**config.mk**
```make
export PLATFORM = ihp-sg13g2
export DESIGN_NAME = fmap2_stream_loader
export DESIGN_NICKNAME = d
export VERILOG_FILES = /design/src/rtl/fmap2_stream_loader.sv
export SDC_FILE = /design/constraint.sdc
export NUM_CORES = 2
export LEC_CHECK = 0
export ABC_AREA = 1
export BUFFER_PORTS_ARGS = -buffer_cell sg13g2_buf_2
export CAP_MARGIN = 30
export CORE_MARGIN = 22
export CORE_UTILIZATION = 55
export CTS_CLUSTER_DIAMETER = 120
export DETAILED_ROUTE_END_ITERATION = 10
export GPL_TIMING_DRIVEN = 0
export PLACE_DENSITY = 0.82
export SYNTH_ARGS = -nofsm -noshare
export SYNTH_HDL_FRONTEND = slang
export SYNTH_SLANG_ARGS = --single-unit
```
**constraint.sdc**
```tcl
create_clock -name clk -period 1.46 [get_ports clk]
set_input_delay 0.219 -clock clk [delete_from_list [all_inputs] [get_ports clk]]
set_output_delay 0.219 -clock clk [all_outputs]
set_load 0.02 [all_outputs]
```
**src/rtl/fmap2_stream_loader.sv**
```systemverilog
// Streams 50 signed words into a 2x5x5 feature map (column fastest, then row, then channel)
// and holds the map until the consumer acks. Optional macro FMAP_LOADER_RELU_EN clamps negative words to 0.
//
// state | meaning
// LOAD  | accepting words, in_ready=1, fmap_valid=0
// FULL  | complete frame held stable, in_ready=0, fmap_valid=1

module fmap2_stream_loader #(
   parameter int bitwidth = 16
) (
   input  logic                                        clk,
   input  logic                                        rst,
   input  logic signed [bitwidth-1:0]                  in_data,
   input  logic                                        in_valid,
   output logic                                        in_ready,
   input  logic                                        in_last,
   output logic signed [1:0][4:0][4:0][bitwidth-1:0]   featuremap2,
   output logic                                        fmap_valid,
   input  logic                                        fmap_ack,
   output logic                                        frame_error
);

   typedef enum logic {LOAD = 1'b0, FULL = 1'b1} state_t;

   state_t                              state_q, state_d;
   logic                                ch_q, ch_d;
   logic [2:0]                          row_q, row_d;
   logic [2:0]                          col_q, col_d;
   logic                                frame_error_q, frame_error_d;
   logic [1:0][4:0][4:0][bitwidth-1:0]  fmap_q, fmap_d;
   logic [bitwidth-1:0]                 word;
   logic                                hs;
   logic                                last_word;

   always_comb begin
`ifdef FMAP_LOADER_RELU_EN
      word = in_data[bitwidth-1] ? '0 : in_data;
`else
      word = in_data;
`endif
   end

   always_comb begin
      state_d       = state_q;
      ch_d          = ch_q;
      row_d         = row_q;
      col_d         = col_q;
      fmap_d        = fmap_q;
      frame_error_d = 1'b0;
      hs            = (state_q == LOAD) && in_valid;
      last_word     = ch_q && (row_q == 3'd4) && (col_q == 3'd4);

      if (state_q == LOAD) begin
         if (hs) begin
            fmap_d[ch_q][row_q][col_q] = word;
            if (last_word) begin
               state_d       = FULL;
               ch_d          = 1'b0;
               row_d         = 3'd0;
               col_d         = 3'd0;
               frame_error_d = ~in_last;
            end else if (in_last) begin
               // Early in_last: drop the partial frame but keep whatever was already written.
               ch_d          = 1'b0;
               row_d         = 3'd0;
               col_d         = 3'd0;
               frame_error_d = 1'b1;
            end else if (col_q == 3'd4) begin
               col_d = 3'd0;
               if (row_q == 3'd4) begin
                  row_d = 3'd0;
                  ch_d  = 1'b1;
               end else begin
                  row_d = row_q + 3'd1;
               end
            end else begin
               col_d = col_q + 3'd1;
            end
         end
      end else if (fmap_ack) begin
         state_d = LOAD;
         ch_d    = 1'b0;
         row_d   = 3'd0;
         col_d   = 3'd0;
      end
   end

   always_ff @(posedge clk) begin
      if (rst) begin
         state_q       <= LOAD;
         ch_q          <= 1'b0;
         row_q         <= 3'd0;
         col_q         <= 3'd0;
         frame_error_q <= 1'b0;
         fmap_q        <= '0;
      end else begin
         state_q       <= state_d;
         ch_q          <= ch_d;
         row_q         <= row_d;
         col_q         <= col_d;
         frame_error_q <= frame_error_d;
         fmap_q        <= fmap_d;
      end
   end

   assign in_ready    = (state_q == LOAD);
   assign fmap_valid  = (state_q == FULL);
   assign frame_error = frame_error_q;
   assign featuremap2 = fmap_q;

endmodule

```
; ---- After elaboration in Yosys (flattened, before gate mapping)
; Cells that the tools add are included.
[classes]
n_addsub = 2
n_mul = 0
n_div = 0
n_lt_le_gt_ge = 6
eq_ne = 3
shifts = 0
muxes = 32
bitwise_logic = 3
reduce_logical = 14
[op_table]
columns = cell, count
row1 = bitwise mux 800 bit, 1
row2 = demux 400 bit (select 1 bit), 1
row3 = two-way mux 400 bit, 1
row4 = demux 80 bit (select 3 bit), 1
row5 = two-way mux 80 bit, 1
row6 = demux 16 bit (select 3 bit), 1
row7 = two-way mux 3 bit, 12
row8 = two-way mux 16 bit, 1
row9 = two-way mux 1 bit, 13
row10 = "less-than comparator 3 x 4 -> 1 bit, second input constant", 2
row11 = nonzero test 4 bit, 2
row12 = "adder 3 x 1 -> 3 bit, second input constant", 2
row13 = "equality test 3 bit, second input constant", 2
row14 = "greater-or-equal comparator 3 x 1 -> 1 bit, second input constant", 2
row15 = logical AND 1 bit, 6
row16 = AND reduction 2 bit, 2
row17 = AND reduction 4 bit, 1
row18 = NOT 1 bit, 3
row19 = AND reduction 3 bit, 1
row20 = OR reduction 3 bit, 1
row21 = "less-than comparator 1 x 2 -> 1 bit, second input constant", 1
row22 = "inequality test 2 bit, second input constant", 1
row23 = nonzero test 2 bit, 1
row24 = "greater-or-equal comparator 1 bit, second input constant", 1
[word_totals]
reg_bits = 809
latch_bits = 0
mem_bits_rw = 0
romBits = 0
input_bits = 21
out_inout_bits = 803
wordCells = 115
memories = 0

; ---- Longest topological paths before layout
[depth]
ltp_word = 9
mapped_depth = 11
depth_no_buf = 8

; ---- Worst setup path after synthesis
; Ideal clock, no wire load.
[synth_path]
kind = register to register
from = register col_q[1]
to = register fmap_q (netlist bit featuremap2[790])
setup_ns = 0.119
arrival_time_ns = 1.013
setup_slack_ns = 0.328
stages_incl_launch_ff = 12
n_path_buf = 4
synth_period_minus_slack_ns = 1.132
cell_sequence = dfrbpq_1 buf_16 nor2_2 nand2_2 nor2_2 buf_8 nand2_2 nor2_2 buf_8 buf_16 nor2_2 nor2_2
[synth_between]
elab_chain_cells = 9
[synth_rtl]
columns = element, line
row1 = from (decl), 28  ; logic [2:0] col_q, col_d;
row2 = from (signal assigned), 100  ; col_q <= col_d;
row3 = less-than comparator 3 x 4 -> 1 bit (implied by the code) / greater-or-equal comparator 3 x 1 -> 1 bit (equally long branches), 55  ; fmap_d[ch_q][row_q][col_q] = word;
row4 = logical AND 1 bit (implied by the code), 55
row5 = two-way mux 16 bit (implied by the code), 55
row6 = demux 16 bit (select 3 bit) *, 55
row7 = two-way mux 80 bit (implied by the code) *, 55
row8 = demux 80 bit (select 3 bit) *, 55
row9 = two-way mux 400 bit (implied by the code) *, 55
row10 = demux 400 bit (select 1 bit) *, 55
row11 = bitwise mux 800 bit *, 55
row12 = to (signal assigned), 102  ; fmap_q <= fmap_d;
row13 = to (decl), 30  ; logic [1:0][4:0][4:0][bitwidth-1:0] fmap_q, fmap_d;
; Every way passes the cells marked *; elsewhere a longest branch is shown, timed or not.
; A chain may end at the register's enable or synchronous reset.

; ---- Worst setup path after layout
[layout_path]
from = input port in_data[6]
to = register fmap_q (netlist bit featuremap2[182])
[layout_between]
elab_chain_cells = 1
[layout_rtl]
columns = element, line
row1 = from (decl), 13  ; input logic signed [bitwidth-1:0] in_data,
row2 = bitwise mux 800 bit, 55
; No other way between the ends.

==> out/qor.csv <==
stage;metric;value;unit
finish;number of non-filler instances in the completed layout;5871;
status;violations in the final reports;fanout limit;
clock_tree;clock-pin slew of the registers on the worst-case setup and hold paths;30;ps
placement;Post-Place Worst Slack;-603;ps
placement;placer congestion estimate;0.658;
critical_path;largest stage delay on the critical path;300;ps
synth;post-synthesis sequential area ratio;0.606;
critical_path;Critical Path Start;in_data[6];
placement;detailed placer's ending HPWL;164000;µm
sta;share of the clock period used by the worst path;0.991;
floorplanning;chip width;389;µm
finish;antenna diode count;0;
global_routing;global router's overall resource usage;0.170;
worst_hold_path;Min-Delay Path Depth;3;
sta;transition time of the tightest slew-check pin;433;ps
critical_path;endpoint of the worst-slack reg-to-reg timing path;featuremap2[230];
floorplanning;effective utilization at floorplan;0.552;
floorplanning;row count;91;
sta;post-route clock skew;8.10;ps
clock_tree;clock insertion delay at the later pin of the skew report;360;ps
global_routing;GRT Residual Overflow;0;
sta;post-route setup slack;13.6;ps
floorplanning;die extent in y;389;µm
synth;number of standard cells after synthesis;3796;
finish;Fillers;5019;
power;peak ir drop on the vdd network;24.6;mV
sta;timing-limited maximum frequency;0.691;GHz
power;Static Leak;2560;nW
critical_path;largest fanout on the critical path;8;
placement;# placed instances;5686;
flow_run;max-cap check violation count;0;
critical_path;startpoint-to-endpoint class of the critical path;in -> reg;
critical_path;FF-to-FF path depth;13;
drt;vias;33600;
clock_tree;# clock sinks;809;
worst_hold_path;Hold EP;col_q[0];
critical_path;startpoint of the lowest-slack register-to-register path;row_q[0];
clock_tree;clock tree from TritonCTS;done;
drt;Avg Vias per Cell;5.73;
floorplanning;Tap Count;0;
floorplanning;boundary pin count;824;
sta;number of hold violations in the final report;0;
finish;core occupancy in the finished layout;0.747;
synth;post-synthesis sequential element count;809;
synth;mean cell area of the mapped netlist;17.2;µm²
clock_tree;CTS Buffer Depth;3;
critical_path;library cell contributing the largest single delay on the critical path;buf_1;
finish;share of post-route cells with drive strength above 1;0.253;
sta;number of max-slew violations in the final report;0;
worst_hold_path;path class of the lowest-slack min-delay path;in -> reg;
floorplanning;core region area;0.119;mm²
global_routing;global-route wire length before repair;286000;µm
critical_path;CP endpoint kind;flip-flop;
power;pwr/cell area;587;mW/mm²
sta;sum of negative setup slack;0;ps
drt;Starting DRT DRC Count;2592;
sta;unrepaired setup endpoints after global routing;true;
placement;number of port buffers;805;
drt;number of design rule violations left after detail routing;0;
critical_path;worst path arrival time;1660;ps
sta;worst-case hold slack;75.0;ps
critical_path;most prevalent standard cell on the critical path;buf_1;
global_routing;antenna violations before repair;0;
sta;number of max-fanout violations in the final report;1;
drt;number of nets with antenna violations after routing;0;
critical_path;data required time of the critical path;1670;ps
global_routing;via count of the first global-routing pass;32500;
critical_path;sequence of cells on the critical path;buf_1 > buf_1 > buf_2 > buf_1 > buf_2 > nor2_1 > nor3_1;
floorplanning;die footprint;0.151;mm²
sta;headroom to the max-slew limit;0.827;
drt;final wirelength;207000;µm
clock_tree;CTS HTree Levels;4;
synth;Ys Warns;1;
drt;first-pass iteration count of the detailed router;7;
finish;synth-to-layout area growth;35.4;%
sta;minimum clock period;1450;ps
finish;net total in the final layout;5882;
status;outcome;complete, but fails checks;
clock_tree;Inserted Clock Buffers;119;
synth;count of different cell masters after synthesis;26;
sta;Setup-failing EPs final;0;
drt;average detailed-routed wire length per instance;35.2;µm
synth;Synth Cell Area;0.0654;mm²
global_routing;maximum number of pins on one net before global-route repair;17;
critical_path;worst reg2reg setup slack;30;ps
worst_hold_path;worst hold start;in_valid;
critical_path;Worst setup SP type;input port;
clock_tree;clock tree root buffer cell;buf_16;
## kinds of logic after synthesis
logic type,after synthesis,synth area share
AO/OA/AOI/OAI,11,0.00153
XOR/XNOR,1,0.000222
buffers and inverters,435,0.0829
flip-flops,809,0.606
other,1,0.000111
AND/OR/NAND/NOR,2539,0.309
## worst max-delay path by stage
stage / to / slack [ps] / depth (start not counted)
after floorplan: featuremap2[790] / 330 / 11
after detailed placement: featuremap2[87] / -600 / 7
after global routing: featuremap2[277] / -60 / 13
after global placement: featuremap2[183] / -230 / 5
after CTS: featuremap2[653] / -2 / 12
final: featuremap2[182] / 10 / 7
## through the flow
| step | power [mW] | instance area, µm² |
|---|---|---|
| detailed placement | 32.4 | 80600 |
| floorplan | 31.5 | 71300 |
| CTS | 51.8 | 87200 |
| global placement | 32.2 | 78600 |
| finish | 52.0 | 88500 |
| global route | 52.8 | 88500 |
## sequential cells by signal, indices dropped and copies added (netlist names)
signal,count
featuremap2,800
fmap_valid,1
frame_error,1
col_q,3
ch_q,1
row_q,3
## metal layers
metal	track usage	wire, µm
Metal2	0.400	98600
Metal3	0.277	93300
Metal4	0.0151	13300
Metal5	0.00245	1350
## worst max-delay path: cells and delay by family
family                 cells  cell delay [ps]
buffers and inverters      5             1210
and+or+nand+nor            2              220
## area by class of cell
class	count	area, µm²	area share
buffer	352	4650	0.0525
tie	809	5870	0.0663
timing repair buffer	1140	10500	0.119
multi-input combinational	2551	21000	0.237
clock buffer	130	5900	0.0666
clock inverter	1	5.44	0.0000615
inverter	79	949	0.0107
sequential	809	39600	0.448
## placed cells by master (no fill, tap or decap)
cell type / Yosys / layout
tiehi: 1 / 809
nand3_1: 6 / 6
buf_2: 13 / 886
inv_4: 24 / 24
nand2_2: 10 / 43
nor2_1: 1600 / 1562
nand2_1: 78 / 45
inv_1: 26 / 25
nor3_2: 14 / 73
nand3b_1: 2 / 2
inv_2: 2 / 2
buf_4: 97 / 104
inv_8: 26 / 28
nand4_1: 16 / 16
inv_16: 1 / 1
dfrbpq_1: 809 / 803
a21oi_1: 8 / 8
nor3_1: 772 / 713
nor2b_1: 3 / 3
dfrbpq_2: 0 / 6
buf_1: 180 / 390
o21ai_1: 3 / 3
nor2_2: 37 / 75
dlygate4sd3_1: 0 / 1
buf_16: 5 / 136
and2_1: 1 / 1
buf_8: 61 / 105
xor2_1: 1 / 1
## synthesized netlist by cell type, drive strengths merged
| cell | instances | area, µm² |
|---|---|---|
| xor2 | 1 | 14.5 |
| nor3 | 786 | 7230 |
| a21oi | 8 | 72.6 |
| dfrbpq | 809 | 39600 |
| nand3b | 2 | 25.4 |
| buf | 356 | 4500 |
| nand3 | 6 | 54.4 |
| nor2 | 1637 | 12000 |
| o21ai | 3 | 27.2 |
| inv | 79 | 924 |
| tiehi | 1 | 7.26 |
| nand4 | 16 | 174 |
| nand2 | 88 | 675 |
| nor2b | 3 | 27.2 |
| and2 | 1 | 9.07 |
## what timing repair did
item                       4_1_cts  5_1_grt
hold buffers                     1        0
setup buffers                   18       39
hold endpoints to repair         2        0
resized for setup              147      209
pin swaps                        6       24
setup endpoints to repair      559      413
## report_power, final
part / internal (mW) / switching [mW] / total, mW
clock network: 12.9 / 6.78 / 19.7
registers: 30.3 / 0.0763 / 30.3
logic: 0.451 / 1.51 / 1.96
(Power assumes the default switching activity.)
